$ cat config.mk
export PLATFORM = ihp-sg13g2
export DESIGN_NAME = control_decode_stage
export DESIGN_NICKNAME = d
export VERILOG_FILES = /design/src/rtl/control_decode_stage.sv
export SDC_FILE = /design/constraint.sdc
export NUM_CORES = 1
export LEC_CHECK = 0
export ABC_AREA = 1
export BUFFER_PORTS_ARGS = -buffer_cell sg13g2_buf_2
export CAP_MARGIN = 20
export CORE_MARGIN = 17
export CORE_UTILIZATION = 35
export DETAILED_ROUTE_END_ITERATION = 16
export GPL_ROUTABILITY_DRIVEN = 0
export HOLD_SLACK_MARGIN = 0.15
export PLACE_DENSITY_LB_ADDON = 0.08
export SYNTH_ARGS = -nofsm -noshare
export SYNTH_HDL_FRONTEND = slang
export SYNTH_SLANG_ARGS = --single-unit
export TNS_END_PERCENT = 10
$ cat constraint.sdc
create_clock -name CLK -period 1.3 [get_ports CLK]
set_clock_uncertainty 0.15 [all_clocks]
set_input_delay 0.065 -clock CLK [delete_from_list [all_inputs] [get_ports CLK]]
set_output_delay 0.065 -clock CLK [all_outputs]
set_load 0.01 [all_outputs]
$ cat src/rtl/control_decode_stage.sv
// control_decode_stage
//   Decodes one RV32I(+M) instruction per cycle into a registered control word.
//   Legal DIV/DIVU/REM/REMU ops block the stage for MDIV_CYCLES cycles.
//
// Ports
//   CLK, RESET          clock (rising edge) and synchronous active-high reset
//   INSTRUCTION         instruction word from fetch
//   IN_VALID, IN_READY  input handshake; IN_READY is combinational
//   STALL               downstream busy: hold every registered output and the counter
//   FLUSH               discard held/in-flight work; wins over STALL and accept
//   OUT_VALID           registered control word valid
//   ALUOP .. ILLEGAL    registered control word fields
//   MDIV_BUSY           divide/remainder occupancy in progress
module control_decode_stage #(
    parameter int unsigned MDIV_CYCLES = 32,
    parameter bit          ENABLE_M    = 1'b1
) (
    input  logic        CLK,
    input  logic        RESET,
    input  logic [31:0] INSTRUCTION,
    input  logic        IN_VALID,
    input  logic        STALL,
    input  logic        FLUSH,
    output logic        IN_READY,
    output logic        OUT_VALID,
    output logic [4:0]  ALUOP,
    output logic [2:0]  IMME_SELECT,
    output logic        MUX1_SELECT,
    output logic        MUX2_SELECT,
    output logic        BRANCH,
    output logic [2:0]  BR_SEL,
    output logic [1:0]  JUMP,
    output logic        WRITEENABLE,
    output logic [1:0]  MEM_WRITE,
    output logic [1:0]  MEM_READ,
    output logic        MEM_UNSIGNED,
    output logic        ILLEGAL,
    output logic        MDIV_BUSY
);

    localparam int unsigned CntW = (MDIV_CYCLES > 1) ? $clog2(MDIV_CYCLES) : 1;
    localparam logic [CntW-1:0] CntLoad = CntW'(MDIV_CYCLES - 1);

    localparam logic [6:0] OpR      = 7'b0110011;
    localparam logic [6:0] OpImm    = 7'b0010011;
    localparam logic [6:0] OpLoad   = 7'b0000011;
    localparam logic [6:0] OpStore  = 7'b0100011;
    localparam logic [6:0] OpBranch = 7'b1100011;
    localparam logic [6:0] OpJal    = 7'b1101111;
    localparam logic [6:0] OpJalr   = 7'b1100111;
    localparam logic [6:0] OpLui    = 7'b0110111;
    localparam logic [6:0] OpAuipc  = 7'b0010111;

    localparam logic [4:0] AluPass = 5'd0;
    localparam logic [4:0] AluAdd  = 5'd1;
    localparam logic [4:0] AluSub  = 5'd2;
    localparam logic [4:0] AluSll  = 5'd3;
    localparam logic [4:0] AluSlt  = 5'd4;
    localparam logic [4:0] AluSltu = 5'd5;
    localparam logic [4:0] AluXor  = 5'd6;
    localparam logic [4:0] AluSrl  = 5'd7;
    localparam logic [4:0] AluSra  = 5'd8;
    localparam logic [4:0] AluOr   = 5'd9;
    localparam logic [4:0] AluAnd  = 5'd10;
    localparam logic [4:0] AluMul  = 5'd11;

    localparam logic [2:0] ImmNone = 3'b000;
    localparam logic [2:0] ImmU    = 3'b001;
    localparam logic [2:0] ImmJ    = 3'b010;
    localparam logic [2:0] ImmI    = 3'b011;
    localparam logic [2:0] ImmB    = 3'b100;
    localparam logic [2:0] ImmS    = 3'b101;

    typedef enum logic [0:0] {StRun, StMdivWait} state_e;

    state_e          state_q;
    logic [CntW-1:0] cnt_q;

    logic [6:0] opcode;
    logic [2:0] funct3;
    logic [6:0] funct7;
    logic       accept;
    logic       unused_operand_bits;

    logic [4:0] dec_aluop;
    logic [2:0] dec_imm;
    logic       dec_mux1;
    logic       dec_mux2;
    logic       dec_branch;
    logic [2:0] dec_br_sel;
    logic [1:0] dec_jump;
    logic       dec_we;
    logic [1:0] dec_mem_write;
    logic [1:0] dec_mem_read;
    logic       dec_mem_unsigned;
    logic       dec_illegal;
    logic       dec_is_div;

    assign opcode = INSTRUCTION[6:0];
    assign funct3 = INSTRUCTION[14:12];
    assign funct7 = INSTRUCTION[31:25];
    // Register indices and immediates are consumed by later stages.
    assign unused_operand_bits = ^{INSTRUCTION[24:15], INSTRUCTION[11:7]};

    assign IN_READY  = (state_q == StRun) && !STALL && !RESET;
    assign accept    = IN_VALID && IN_READY;
    assign MDIV_BUSY = (state_q == StMdivWait);

    always_comb begin
        dec_aluop        = AluPass;
        dec_imm          = ImmNone;
        dec_mux1         = 1'b0;
        dec_mux2         = 1'b0;
        dec_branch       = 1'b0;
        dec_br_sel       = 3'b000;
        dec_jump         = 2'b00;
        dec_we           = 1'b0;
        dec_mem_write    = 2'b00;
        dec_mem_read     = 2'b00;
        dec_mem_unsigned = 1'b0;
        dec_illegal      = (INSTRUCTION[1:0] != 2'b11);
        dec_is_div       = 1'b0;

        case (opcode)
            OpR: begin
                dec_we = 1'b1;
                case (funct7)
                    7'b0000000: begin
                        case (funct3)
                            3'b000:  dec_aluop = AluAdd;
                            3'b001:  dec_aluop = AluSll;
                            3'b010:  dec_aluop = AluSlt;
                            3'b011:  dec_aluop = AluSltu;
                            3'b100:  dec_aluop = AluXor;
                            3'b101:  dec_aluop = AluSrl;
                            3'b110:  dec_aluop = AluOr;
                            default: dec_aluop = AluAnd;
                        endcase
                    end
                    7'b0100000: begin
                        case (funct3)
                            3'b000:  dec_aluop = AluSub;
                            3'b101:  dec_aluop = AluSra;
                            default: dec_illegal = 1'b1;
                        endcase
                    end
                    7'b0000001: begin
                        if (ENABLE_M) begin
                            // M ops are numbered consecutively in funct3 order from MUL.
                            dec_aluop  = AluMul + {2'b00, funct3};
                            dec_is_div = funct3[2];
                        end else begin
                            dec_illegal = 1'b1;
                        end
                    end
                    default: dec_illegal = 1'b1;
                endcase
            end
            OpImm: begin
                dec_imm  = ImmI;
                dec_mux2 = 1'b1;
                dec_we   = 1'b1;
                case (funct3)
                    3'b000: dec_aluop = AluAdd;
                    3'b010: dec_aluop = AluSlt;
                    3'b011: dec_aluop = AluSltu;
                    3'b100: dec_aluop = AluXor;
                    3'b110: dec_aluop = AluOr;
                    3'b111: dec_aluop = AluAnd;
                    3'b001: begin
                        if (funct7 == 7'b0000000) dec_aluop = AluSll;
                        else                      dec_illegal = 1'b1;
                    end
                    default: begin
                        if (funct7 == 7'b0000000)      dec_aluop = AluSrl;
                        else if (funct7 == 7'b0100000) dec_aluop = AluSra;
                        else                           dec_illegal = 1'b1;
                    end
                endcase
            end
            OpLoad: begin
                dec_aluop        = AluAdd;
                dec_imm          = ImmI;
                dec_mux2         = 1'b1;
                dec_we           = 1'b1;
                dec_mem_read     = funct3[1:0] + 2'd1;
                dec_mem_unsigned = funct3[2];
                if (funct3 == 3'b011 || funct3 == 3'b110 || funct3 == 3'b111) begin
                    dec_illegal = 1'b1;
                end
            end
            OpStore: begin
                dec_aluop     = AluAdd;
                dec_imm       = ImmS;
                dec_mux2      = 1'b1;
                dec_mem_write = funct3[1:0] + 2'd1;
                if (funct3 >= 3'b011) dec_illegal = 1'b1;
            end
            OpBranch: begin
                dec_aluop  = AluSub;
                dec_imm    = ImmB;
                dec_branch = 1'b1;
                dec_br_sel = funct3;
                if (funct3[2:1] == 2'b01) dec_illegal = 1'b1;
            end
            OpJal: begin
                dec_aluop = AluAdd;
                dec_imm   = ImmJ;
                dec_mux1  = 1'b1;
                dec_mux2  = 1'b1;
                dec_jump  = 2'b01;
                dec_we    = 1'b1;
            end
            OpJalr: begin
                dec_aluop = AluAdd;
                dec_imm   = ImmI;
                dec_mux2  = 1'b1;
                dec_jump  = 2'b10;
                dec_we    = 1'b1;
            end
            OpLui: begin
                dec_aluop = AluPass;
                dec_imm   = ImmU;
                dec_mux2  = 1'b1;
                dec_we    = 1'b1;
            end
            OpAuipc: begin
                dec_aluop = AluAdd;
                dec_imm   = ImmU;
                dec_mux1  = 1'b1;
                dec_mux2  = 1'b1;
                dec_we    = 1'b1;
            end
            default: dec_illegal = 1'b1;
        endcase

        // An illegal instruction carries no side effects: the whole word is
        // cleared so nothing partially decoded leaks downstream.
        if (dec_illegal) begin
            dec_aluop        = AluPass;
            dec_imm          = ImmNone;
            dec_mux1         = 1'b0;
            dec_mux2         = 1'b0;
            dec_branch       = 1'b0;
            dec_br_sel       = 3'b000;
            dec_jump         = 2'b00;
            dec_we           = 1'b0;
            dec_mem_write    = 2'b00;
            dec_mem_read     = 2'b00;
            dec_mem_unsigned = 1'b0;
            dec_is_div       = 1'b0;
        end
    end

    always_ff @(posedge CLK) begin
        if (RESET) begin
            state_q      <= StRun;
            cnt_q        <= '0;
            OUT_VALID    <= 1'b0;
            ALUOP        <= '0;
            IMME_SELECT  <= '0;
            MUX1_SELECT  <= 1'b0;
            MUX2_SELECT  <= 1'b0;
            BRANCH       <= 1'b0;
            BR_SEL       <= '0;
            JUMP         <= '0;
            WRITEENABLE  <= 1'b0;
            MEM_WRITE    <= '0;
            MEM_READ     <= '0;
            MEM_UNSIGNED <= 1'b0;
            ILLEGAL      <= 1'b0;
        end else if (FLUSH) begin
            state_q     <= StRun;
            cnt_q       <= '0;
            OUT_VALID   <= 1'b0;
            BRANCH      <= 1'b0;
            JUMP        <= '0;
            WRITEENABLE <= 1'b0;
            MEM_WRITE   <= '0;
            MEM_READ    <= '0;
        end else if (!STALL) begin
            if (accept) begin
                OUT_VALID    <= 1'b1;
                ALUOP        <= dec_aluop;
                IMME_SELECT  <= dec_imm;
                MUX1_SELECT  <= dec_mux1;
                MUX2_SELECT  <= dec_mux2;
                BRANCH       <= dec_branch;
                BR_SEL       <= dec_br_sel;
                JUMP         <= dec_jump;
                WRITEENABLE  <= dec_we;
                MEM_WRITE    <= dec_mem_write;
                MEM_READ     <= dec_mem_read;
                MEM_UNSIGNED <= dec_mem_unsigned;
                ILLEGAL      <= dec_illegal;
                if (dec_is_div) begin
                    state_q <= StMdivWait;
                    cnt_q   <= CntLoad;
                end
            end else begin
                // Bubble: drop valid and every side-effecting enable.
                OUT_VALID   <= 1'b0;
                BRANCH      <= 1'b0;
                JUMP        <= '0;
                WRITEENABLE <= 1'b0;
                MEM_WRITE   <= '0;
                MEM_READ    <= '0;
                if (state_q == StMdivWait) begin
                    if (cnt_q <= CntW'(1)) begin
                        state_q <= StRun;
                        cnt_q   <= '0;
                    end else begin
                        cnt_q <= cnt_q - CntW'(1);
                    end
                end
            end
        end
    end

endmodule

Word level (Yosys, flattened, before mapping)
Cells that the tools add are included.
{"block": "op_classes", "n_addsub": 3, "mul": 0, "div_mod_pow": 0, "n_lt_le_gt_ge": 2, "n_eq_ne": 21, "shift": 0, "muxes": 56, "bitwise_logic": 3, "n_reduce_logical": 24}
{"op": "$pmux 4 s7", "n": 2}
{"op": "$eq 7x6->1 const B", "n": 4}
{"op": "$mux 1", "n": 27}
{"op": "$mux 5", "n": 5}
{"op": "$eq 7x7->1 const B", "n": 3}
{"op": "$pmux 5 s4", "n": 1}
{"op": "$mux 2", "n": 9}
{"op": "$pmux 3 s5", "n": 1}
{"op": "$pmux 5 s3", "n": 1}
{"op": "$eq 7x5->1 const B", "n": 2}
{"op": "$reduce_or 7->1", "n": 2}
{"op": "$eq 3x3->1 const B", "n": 4}
{"op": "$reduce_or 2->1", "n": 5}
{"op": "$mux 3", "n": 3}
{"op": "$mux 4", "n": 2}
{"op": "$pmux 4 s2", "n": 1}
{"op": "$eq 7x1->1 const B", "n": 1}
{"op": "$eq 7x2->1 const B", "n": 1}
{"op": "$logic_not 7->1", "n": 1}
{"op": "$eq 3x2->1 const B", "n": 2}
{"op": "$pmux 1 s6", "n": 1}
{"op": "$reduce_and 3->1", "n": 2}
{"op": "$reduce_or 6->1", "n": 1}
{"op": "$add 4x3->5 const A", "n": 1}
{"op": "other kinds (20)", "n": 27}
{"block": "totals", "ff_bits": 30, "latchBits": 0, "ram_bits": 0, "rom_bits": 0, "inputBits": 37, "output_inout_bits": 26, "word_cells": 124, "mem_count": 0}

Logic depth before layout (Yosys ltp)
Gate-level depths: netlist (run 1).
{"block": "logic_depth", "depth_word": 8, "mapped_depth": 13, "mapped_depth_nobuf": 12}

Least setup slack after synthesis (run 1)
Ideal clock, no wire load.
{"block": "synth_path", "path_type": "register -> register", "from": "register state_q (netlist: MDIV_BUSY)", "to": "register BR_SEL[2]", "setup_ns": 0.119, "t_arrival_ns": 0.952, "required_time_ns": 1.031, "slack_ns": 0.078, "path_stages_with_launch": 8, "n_path_buf": 1, "period_less_slack_ns": 1.222, "path_cell_list": "dfrbpq_1 > nor3_2 > nand2_1 > nor2_2 > inv_1 > buf_1 > a21oi_1 > nor2_1"}
{"block": "synth_between", "elab_chain_cells": 5}
{"item": "from (decl)", "line_no": "76", "text": "state_e state_q;"}
{"item": "from (signal assigned)", "line_no": "257", "text": "state_q <= StRun;"}
{"item": "from (signal assigned)", "line_no": "273", "text": "state_q <= StRun;"}
{"item": "from (signal assigned)", "line_no": "297", "text": "state_q <= StMdivWait;"}
{"item": "$not 1->1", "line_no": "105", "text": "assign IN_READY = (state_q == StRun) && !STALL && !RESET;"}
{"item": "$logic_and 1x1->1 (2 in series)", "line_no": "105"}
{"item": "via IN_READY", "line_no": "24", "text": "output logic IN_READY,"}
{"item": "$logic_and 1x1->1", "line_no": "106", "text": "assign accept = IN_VALID && IN_READY;"}
{"item": "$reduce_and 3->1 (no source line)"}
{"item": "to (signal assigned)", "line_no": "289", "text": "BR_SEL <= dec_br_sel;"}
{"item": "to (decl)", "line_no": "31", "text": "output logic [2:0] BR_SEL,"}
The timed path passes the listed nets, and every way through them passes these cells.
A chain may end at the register's enable or synchronous reset.

Worst setup path in the final report (run 1)
{"block": "layout_path", "from": "register state_q (netlist: MDIV_BUSY)", "to": "register cnt_q[3]"}
{"block": "layout_between", "elab_chain_cells": 6, "elab_cells_between_ends": 8, "cone_classes": "eq/ne: 1; mux: 1; bitwise: 1; reduce/logical: 5"}
{"item": "$not 1->1", "line_no": "105"}
{"item": "$logic_and 1x1->1 (2 in series)", "line_no": "105"}
{"item": "$logic_and 1x1->1", "line_no": "106"}
{"item": "$ne 2x1->1 (no source line) or $reduce_bool 2->1 (tied branches)"}
{"item": "$reduce_and 3->1 (no source line)"}
{"item": "to (signal assigned)", "line_no": "298", "text": "cnt_q <= CntLoad;"}
{"item": "to (signal assigned)", "line_no": "313", "text": "cnt_q <= cnt_q - CntW'(1);"}
{"item": "to (decl)", "line_no": "77", "text": "logic [CntW-1:0] cnt_q;"}
Several ways; a longest one is shown, not always the timed one.

==> impl_metrics.csv, run 1 <==
group,metric,value,unit
global_routing,grt_max_degree,9,
worst_setup_path,path_delay_family,"simple AND/OR/NAND/NOR gates",
floorplanning,fp.dieH,137,µm
synthesis,syn_area_per_cell,12.5,µm²
global_routing,groute.usage.overall,0.0629,
sta,max_slew_margin,0.911,
drt,firstDrtPassIters,4,
floorplanning,die_w,137,µm
synthesis,seq_area_frac_synth,0.394,
worst_setup_path,worst_path_largest_cell_delay,0.18,ns
clock_tree,cts_tree,"built",
floorplanning,taps,0,
synthesis,syn_inst,299,
power_and_ir_drop,ir_drop,6.67,mV
worst_setup_path,cp-start-kind,"register",
synthesis,synth-seq-cells,30,
drt,wl_per_cell,18.0,µm
floorplanning,rows,26,
hold_path,hp-class,"primary input to register",
place,dp.cells,434,
synthesis,yosysWarnings,1,
power_and_ir_drop,powerDensity,367,mW/mm²
global_routing,grt_pass1_vias,2466,
drt,drc,0,
worst_setup_path,cp_data_required_time,1.25,ns
floorplanning,initial_utilization,0.370,
finish,layout-drive-gt1-share,0.224,
drt,vias_per_cell,4.98,
sta,whs,-0.153,ns
clock_tree,cts.root.buffer_cell,"buf_4",
status,failed_checks,"negative hold slack",
worst_setup_path,cp.arrival,1.16,ns
sta,report.final.hold_viol_count,1,
sta,rsz0062_at_grt,"no",
floorplanning,dieArea,0.0188,mm²
finish,diodes,0,
synthesis,yosys.cell_types.count,26,
sta,post-route-period-util,0.931,
clock_tree,cts_buffers,9,
floorplanning,ios,63,
clock_tree,postCtsSetupBuffers,0,
synthesis,syn-cell-area,0.00373,mm²
finish,final_cells,465,
clock_tree,clock-sinks,30,
global_routing,grt_antenna_before_repair,0,
drt,routed_wl,8370,µm
floorplanning,coreArea,0.0101,mm²
finish,nNetsFinal,502,
power_and_ir_drop,p_total,1.96,mW
clock_tree,clk_pin_slew,0.04,ns
sta,final-setup-viol-count,0,
job,maxCapViolCount,0,
clock_tree,cts_buffer_depth,2,
place,port_buffers,47,
worst_setup_path,cp-end-kind,"register",
sta,tightest_slew,0.222,ns
worst_setup_path,crit_fanout,8,
global_routing,grt_pass1_wl,13700,µm
sta,min_period,1.21,ns
sta,fanout_violations,0,
sta,slew_viol_final,0,
place,dp_hpwl,6750,µm
worst_setup_path,path_buf_inv,2,
worst_setup_path,path_cells,"nor3_2 > nand2_2 > buf_4 > buf_4 > o21ai_1 > nand2_2 > or2_1 > a21oi_1",
clock_tree,clock_latency,0.22,ns
sta,fin_setup_tns,0,ns
drt,ant_nets,0,
status,status,"finished, violations left",
drt,drtIter0Drc,120,
power_and_ir_drop,leakage,317,nW
place,pre_cts_slack,-0.0337,ns
finish,n_fill_cell,640,
clock_tree,ctsHtreeMaxLevel,3,
worst_setup_path,critPathKind,"register to register",
global_routing,grt_remaining_overflow,0,
worst_setup_path,worst_path_max_delay_cell,"dfrbpq_1",
finish,area_delta_synth_final,43.2,%
sta,max_freq,0.826,GHz
drt,dr_total_vias,2315,
sta,finalWorstSetupSlack,0.0894,ns
## layout by cell type (no fill, tap or decap)
cell type      count
a21oi_1           35
a221oi_1           1
a22oi_1            2
buf_1             54
buf_2             52
buf_4             15
buf_8              2
dfrbpq_1          30
dlygate4sd2_1      1
dlygate4sd3_1     19
inv_1             31
inv_2              3
inv_4              2
nand2_1           67
nand2_2           12
nand2b_1           5
nand3_1           30
nand3b_1           1
nand4_1            1
nor2_1            29
nor2_2             8
nor2b_1            3
nor2b_2            3
nor3_1             6
nor3_2             7
nor4_1             1
o21ai_1           14
or2_1              1
tiehi             30
## synth_stat cells, drive strengths merged
master,number,share of area
o21ai,14,0.034
nand2b,5,0.012
a21oi,35,0.085
nand3,30,0.073
a221oi,1,0.0039
nand4,1,0.0029
nor4,1,0.0029
inv,34,0.054
nor2b,6,0.017
or2,1,0.0024
nor3,13,0.041
dfrbpq,30,0.39
nand2,79,0.16
tiehi,1,0.0019
buf,8,0.025
nor2,37,0.080
nand3b,1,0.0034
a22oi,2,0.0058
## sequential cells by signal, summed over array words and instances (netlist names), 2 cells and up
name and count:
IMME_SELECT 3, JUMP 2, cnt_q 5, BR_SEL 3
ALUOP 5, MEM_READ 2, MEM_WRITE 2
## repair_timing
action / in CTS / in global routing
gates resized for setup: 0 / 8
endpoints found under the hold margin: 24 / 9
setup endpoints to repair: 0 / 10
hold buffers: 21 / 2
## stage by stage
| stage | hold WS, ns | utilization | area (µm²) |
|---|---|---|---|
| 2_1_floorplan | 0.00899 | - | 3940 |
| 3_3_place_gp | 0.0716 | 0.480 | 4840 |
| 3_5_place_dp | 0.0733 | 0.480 | 4840 |
| 4_1_cts | -0.161 | 0.528 | 5330 |
| 5_1_grt | -0.168 | 0.529 | 5340 |
| 6_report | -0.153 | 0.529 | 5340 |
## power by group
| part | internal (mW) | switching (mW) |
|---|---|---|
| combinational | 0.100 | 0.117 |
| clock | 0.257 | 0.225 |
| sequential | 1.26 | 0.00344 |
| total | 1.62 | 0.345 |
## worst paths after layout
path | start | to | slack, ns | cells after the start
worst max register to register | MDIV_BUSY | cnt_q[3] | 0.09 | 8
worst min register to register | IMME_SELECT[2] | IMME_SELECT[2] | 0.15 | 2
worst max-delay path | MDIV_BUSY | cnt_q[3] | 0.09 | 8
worst min-delay path | RESET | MEM_UNSIGNED | -0.15 | 2
## area by class of cell
type                    count  area [µm²]  share of cell area
clock buffers               9         131              0.0244
repair buffers            134        1320               0.248
multi-input cells         226        1990               0.372
flip-flops and latches     30        1470               0.275
tie cells                  30         218              0.0407
inverters                  34         201              0.0377
clock inverters             2        10.9             0.00204
## cell families after synthesis
| family | synth area share |
|---|---|
| AO/OA/AOI/OAI | 0.129 |
| buffers and inverters | 0.0788 |
| flip-flops | 0.394 |
| other | 0.00194 |
| AND/OR/NAND/NOR | 0.397 |
## layer usage
layer   global-route usage  vias up  routed length, µm
Metal1                   -     1297                  -
Metal2               0.145      993               4330
Metal3               0.111       25               3980
Metal4                   0        0                 61
Metal5                   0        -                  0
No activity file was read; power rests on OpenSTA's default activity.
==> run 2: changes to the inputs <==
==> constraint.sdc (replaced) <==
create_clock -name CLK -period 1.3 [get_ports CLK]
set_clock_uncertainty 0.15 [all_clocks]
set_input_delay 0.065 -clock CLK [delete_from_list [all_inputs] [get_ports CLK]]
set_output_delay 0.065 -clock CLK [all_outputs]
set_load 0.05 [all_outputs]
==> impl_metrics.csv, run 2 (synthesis results as in run 1) <==
group,metric,value,unit
clock_tree,clock-sinks,30,
hold_path,hp-class,"primary input to register",
hold_path,holdPathEnd,"IMME_SELECT[0]",
drt,routed_wl,8610,µm
finish,final_common_cell,"nand2_1",
finish,diodes,0,
drt,drc,0,
global_routing,use_metal4,0.000245,
drt,wl_per_cell,18.2,µm
status,failed_checks,"negative hold slack",
floorplanning,fp.dieH,137,µm
sta,final-setup-viol-count,0,
worst_setup_path,r2r_slack,0.05,ns
drt,dr_total_vias,2356,
worst_setup_path,critPathKind,"register to register",
worst_setup_path,r2r_cells,8,
power_and_ir_drop,leakage,312,nW
worst_setup_path,crit_fanout,8,
worst_setup_path,cp.arrival,1.21,ns
drt,firstDrtPassIters,4,
finish,final_cell_mix,"nand2_1 (68), buf_1 (64), buf_2 (57), a21oi_1 (35)",
worst_setup_path,cp_data_required_time,1.25,ns
job,maxCapViolCount,0,
sta,post-route-period-util,0.965,
global_routing,grt.busiest_layer,"Metal2",
status,status,"finished, violations left",
drt,drtIter0Drc,89,
global_routing,metal3_usage,0.112,
worst_setup_path,worstReg2RegStart,"MDIV_BUSY",
floorplanning,die_w,137,µm
worst_setup_path,r2r_end,"ALUOP[3]",
floorplanning,ios,63,
clock_tree,clock_latency,0.22,ns
place,dp.cells,438,
power_and_ir_drop,ir_drop,6.65,mV
global_routing,grt_remaining_overflow,0,
hold_path,hold_depth,2,
global_routing,globalRoutemetal2Util,0.148,
global_routing,grt_pass1_vias,2416,
clock_tree,cts_buffer_depth,2,
finish,final_cells,473,
hold_path,hold_start,"RESET",
global_routing,grt_max_degree,9,
global_routing,groute.usage.overall,0.0640,
sta,fanout_violations,0,
clock_tree,cts_buffers,9,
finish,area_delta_synth_final,42.5,%
place,port_buffers,47,
sta,min_period,1.25,ns
worst_setup_path,cp-start-kind,"register",
clock_tree,ctsHtreeMaxLevel,3,
finish,top_regs,"ALUOP: 5 flops, cnt_q: 5 flops",
global_routing,grt_pass1_wl,13800,µm
floorplanning,dieArea,0.0188,mm²
finish,fin_util,0.527,
drt,ant_nets,0,
power_and_ir_drop,powerDensity,380,mW/mm²
sta,rsz0062_at_grt,"yes",
sta,report.final.hold_viol_count,1,
sta,whs,-0.161,ns
floorplanning,coreArea,0.0101,mm²
floorplanning,rows,26,
clock_tree,clk_pin_slew,0.04,ns
floorplanning,initial_utilization,0.370,
finish,layout-drive-gt1-share,0.216,
sta,tightest_slew,0.222,ns
finish,nNetsFinal,505,
worst_setup_path,cp-end-kind,"register",
place,dp_hpwl,6980,µm
clock_tree,cts_tree,"built",
sta,max_slew_margin,0.912,
floorplanning,taps,0,
global_routing,grt_antenna_before_repair,0,
clock_tree,cts.root.buffer_cell,"buf_4",
drt,vias_per_cell,4.98,
sta,slew_viol_final,0,
sta,max_freq,0.797,GHz
finish,n_fill_cell,659,
==> run 2: area by class of cell <==
class / instances / area [µm²] / share of cell area
multi-input combinational: 226 / 1970 / 0.370
sequential: 30 / 1470 / 0.277
timing repair buffer: 137 / 1280 / 0.241
tie: 30 / 218 / 0.0409
inverter: 34 / 203 / 0.0382
clock buffer: 14 / 167 / 0.0314
clock inverter: 2 / 10.9 / 0.00205
==> run 2: worst max-delay path by stage <==
stage	endpoint	depth (start not counted)	slack, ns	startpoint
finish	ALUOP[3]	8	0.05	MDIV_BUSY
global route	ALUOP[4]	8	-0.03	MDIV_BUSY
CTS	ALUOP[0]	12	0.01	INSTRUCTION[14]
detailed placement	BR_SEL[0]	13	-0.09	INSTRUCTION[29]
global placement	cnt_q[3]	12	-0.04	INSTRUCTION[27]
floorplan	BR_SEL[0]	6	-0.12	MDIV_BUSY
==> run 2: report_power, final <==
part | switching (mW) | internal, mW
sequential | 0.00361 | 1.26
clock | 0.236 | 0.300
combinational | 0.129 | 0.0960
==> run 2: repair_timing <==
| item | 4_1_cts | 5_1_grt |
|---|---|---|
| endpoints found under the hold margin | 30 | 4 |
| setup endpoints to repair | 0 | 9 |
| hold buffers | 16 | 3 |
| setup buffers | 0 | 1 |
| gates resized for setup | 0 | 5 |
==> run 2: critical path, stage by stage (launching register included) <==
cell      delay (ns)
dfrbpq_2        0.21
nor3_2          0.10
nand2_2         0.10
buf_1           0.09
nor2_2          0.12
buf_4           0.15
buf_2           0.10
o21ai_1         0.06
a21oi_1         0.06
==> run 2: per-layer routing <==
metal	wire length (µm)	vias to the layer above
Metal4	141	0
Metal1	-	1313
Metal2	4300	1017
Metal5	0	-
Metal3	4170	26
==> run 2: through the flow <==
step	setup TNS, ns	hold slack [ns]	total power, mW	setup slack, ns	cell area, µm²
after floorplan	-2.45	0.0442	1.39	-0.119	3980
after global placement	-0.357	0.0642	1.47	-0.0433	4830
after detailed placement	-1.21	0.0654	1.47	-0.0907	4830
after CTS	0	-0.171	2.04	0.0121	5270
after global routing	-0.177	-0.183	2.11	-0.0336	5320
final	0	-0.161	2.02	0.0456	5320
==> run 3: changes to the inputs <==
==> constraint.sdc (replaced) <==
create_clock -name CLK -period 1.4 [get_ports CLK]
set_clock_uncertainty 0.15 [all_clocks]
set_input_delay 0.07 -clock CLK [delete_from_list [all_inputs] [get_ports CLK]]
set_output_delay 0.07 -clock CLK [all_outputs]
set_load 0.05 [all_outputs]
==> impl_metrics.csv, run 3 (synthesis results as in run 1) <==
group,metric,value,unit
power_and_ir_drop,comb_power_share,0.109,
finish,top_regs,"ALUOP: 5 flops, cnt_q: 5 flops",
clock_tree,cts_buffer_depth,2,
place,port_buffers,47,
clock_tree,ctsHtreeMaxLevel,3,
hold_path,hold_depth,5,
sta,slew_viol_final,0,
hold_path,hp-class,"primary input to register",
power_and_ir_drop,leakage,324,nW
floorplanning,die_w,137,µm
sta,rsz0062_at_grt,"yes",
clock_tree,cts.root.buffer_cell,"buf_4",
worst_setup_path,worst_path_largest_cell_delay,0.39,ns
worst_setup_path,crit_fanout,4,
clock_tree,cts_tree,"built",
finish,multi_input_area,0.00196,mm²
global_routing,grt_max_degree,9,
sta,whs,0.127,ns
worst_setup_path,r2r_cells,8,
job,maxCapViolCount,0,
floorplanning,fp.dieH,137,µm
power_and_ir_drop,ir_drop,3.34,mV
clock_tree,clock_latency,0.22,ns
global_routing,grt_pass1_wl,14200,µm
worst_setup_path,critPathKind,"primary input to register",
global_routing,grt_remaining_overflow,0,
drt,dr_total_vias,2269,
floorplanning,taps,0,
power_and_ir_drop,p_total,1.87,mW
finish,final_cell_mix,"nand2_1 (69), buf_2 (50), a21oi_1 (35), buf_1 (33)",
sta,max_slew_margin,0.900,
finish,area_delta_synth_final,37.0,%
drt,drtIter0Drc,92,
clock_tree,cts_buffers,9,
floorplanning,initial_utilization,0.370,
floorplanning,rows,26,
clock_tree,clock-sinks,30,
worst_setup_path,path_cells,"buf_2 > nand2_2 > nor3_2 > nand2_1 > dlygate4sd3_1 > buf_1 > nand2_1 > nor2_1 > nand2_1 > nor2_1 > nand2_1 > nand3_1 > a21oi_1",
hold_path,hold_start,"INSTRUCTION[12]",
global_routing,grt_pass1_vias,2436,
worst_setup_path,r2r_end,"cnt_q[3]",
floorplanning,ios,63,
worst_setup_path,worst_path_max_delay_cell,"dlygate4sd3_1",
floorplanning,dieArea,0.0188,mm²
sta,tightest_slew,0.251,ns
power_and_ir_drop,p_switching,339,µW
worst_setup_path,cp-start-kind,"primary input",
power_and_ir_drop,switching_share,0.181,
power_and_ir_drop,seqPwrFrac,0.625,
worst_setup_path,path_delay_family,"simple AND/OR/NAND/NOR gates",
status,status,"finished clean",
power_and_ir_drop,p_int,1.53,mW
drt,routed_wl,8770,µm
finish,nNetsFinal,471,
floorplanning,coreArea,0.0101,mm²
finish,final_common_cell,"nand2_1",
finish,diodes,0,
drt,ant_nets,0,
worst_setup_path,cp-end-kind,"register",
sta,report.final.hold_viol_count,0,
finish,n_fill_cell,659,
worst_setup_path,cp_data_required_time,1.34,ns
finish,layout-drive-gt1-share,0.214,
sta,post-route-period-util,0.965,
drt,wl_per_cell,20.0,µm
drt,firstDrtPassIters,4,
power_and_ir_drop,clockPowerShare,0.266,
worst_setup_path,cp.arrival,1.29,ns
sta,min_period,1.35,ns
worst_setup_path,worstReg2RegStart,"MDIV_BUSY",
worst_setup_path,path_buf_inv,3,
worst_setup_path,r2r_slack,0.19,ns
hold_path,holdPathEnd,"MEM_WRITE[1]",
drt,vias_per_cell,5.17,
place,dp_hpwl,6880,µm
global_routing,groute.usage.overall,0.0665,
finish,seqCellArea,0.00147,mm²
sta,fanout_violations,0,
clock_tree,clk_pin_slew,0.04,ns
drt,drc,0,
worst_setup_path,cp_common_cell,"nand2_1",
power_and_ir_drop,powerDensity,366,mW/mm²
sta,final-setup-viol-count,0,
global_routing,grt_antenna_before_repair,0,
sta,max_freq,0.740,GHz
-- run 3: how the worst max path moves through the flow --
stage,startpoint,end,slack [ns],depth (start not counted)
finish,INSTRUCTION[1],ALUOP[0],0.05,13
global placement,INSTRUCTION[6],IMME_SELECT[0],-0.009,13
global route,INSTRUCTION[1],ALUOP[0],-0.05,13
CTS,INSTRUCTION[12],IMME_SELECT[0],0.04,12
detailed placement,INSTRUCTION[29],IMME_SELECT[0],-0.02,13
floorplan,MDIV_BUSY,BR_SEL[0],-0.02,6
-- run 3: final cells by class --
type                            count  area share
Clock inverter                      2     0.00213
Clock buffer                       14      0.0326
Timing Repair Buffer              103       0.211
Inverter                           34      0.0397
Sequential cell                    30       0.288
Tie cell                           30      0.0426
Multi-Input combinational cell    226       0.384
-- run 3: stage by stage --
stage                     utilization  instance area (µm²)  instances   TNS, ns  setup slack, ns
after global routing            0.506                 5110        439    -0.192          -0.0519
after CTS                       0.504                 5090        438         0           0.0372
final                           0.506                 5110        439         0           0.0495
after detailed placement        0.449                 4540        399   -0.0164          -0.0164
after floorplan                     -                 3970        328    -0.163          -0.0187
after global placement          0.449                 4540        399  -0.00881         -0.00881
-- run 3: worst register-to-register path: cells and delay by family, from the launching register on --
family	cells	stage delay, ns
compound gates	3	0.16
buf+inv	2	0.27
flops	1	0.20
simple gates	3	0.31
-- run 3: power by group through the flow --
stage / registers, mW / logic [mW] / clock network [mW]
finish: 1.17 / 0.204 / 0.497
global route: 1.17 / 0.225 / 0.550
CTS: 1.17 / 0.201 / 0.514
detailed placement: 1.18 / 0.169 / 0
global placement: 1.18 / 0.167 / 0
floorplan: 1.19 / 0.0969 / 0
-- run 3: repair_timing --
| action | 4_1_cts | 5_1_grt |
|---|---|---|
| hold buffers | 23 | 0 |
| gates resized for setup | 0 | 3 |
| endpoints found under the hold margin | 30 | 0 |
| setup buffers | 0 | 2 |
| endpoints found under the setup margin | 0 | 16 |
-- run 3: per-layer routing --
metal / vias to the layer above / global-route usage / routed length [µm]
Metal4: 0 / 0.000735 / 126
Metal5: - / 0 / 0
Metal1: 1239 / - / -
Metal3: 25 / 0.112 / 4120
Metal2: 1005 / 0.159 / 4530
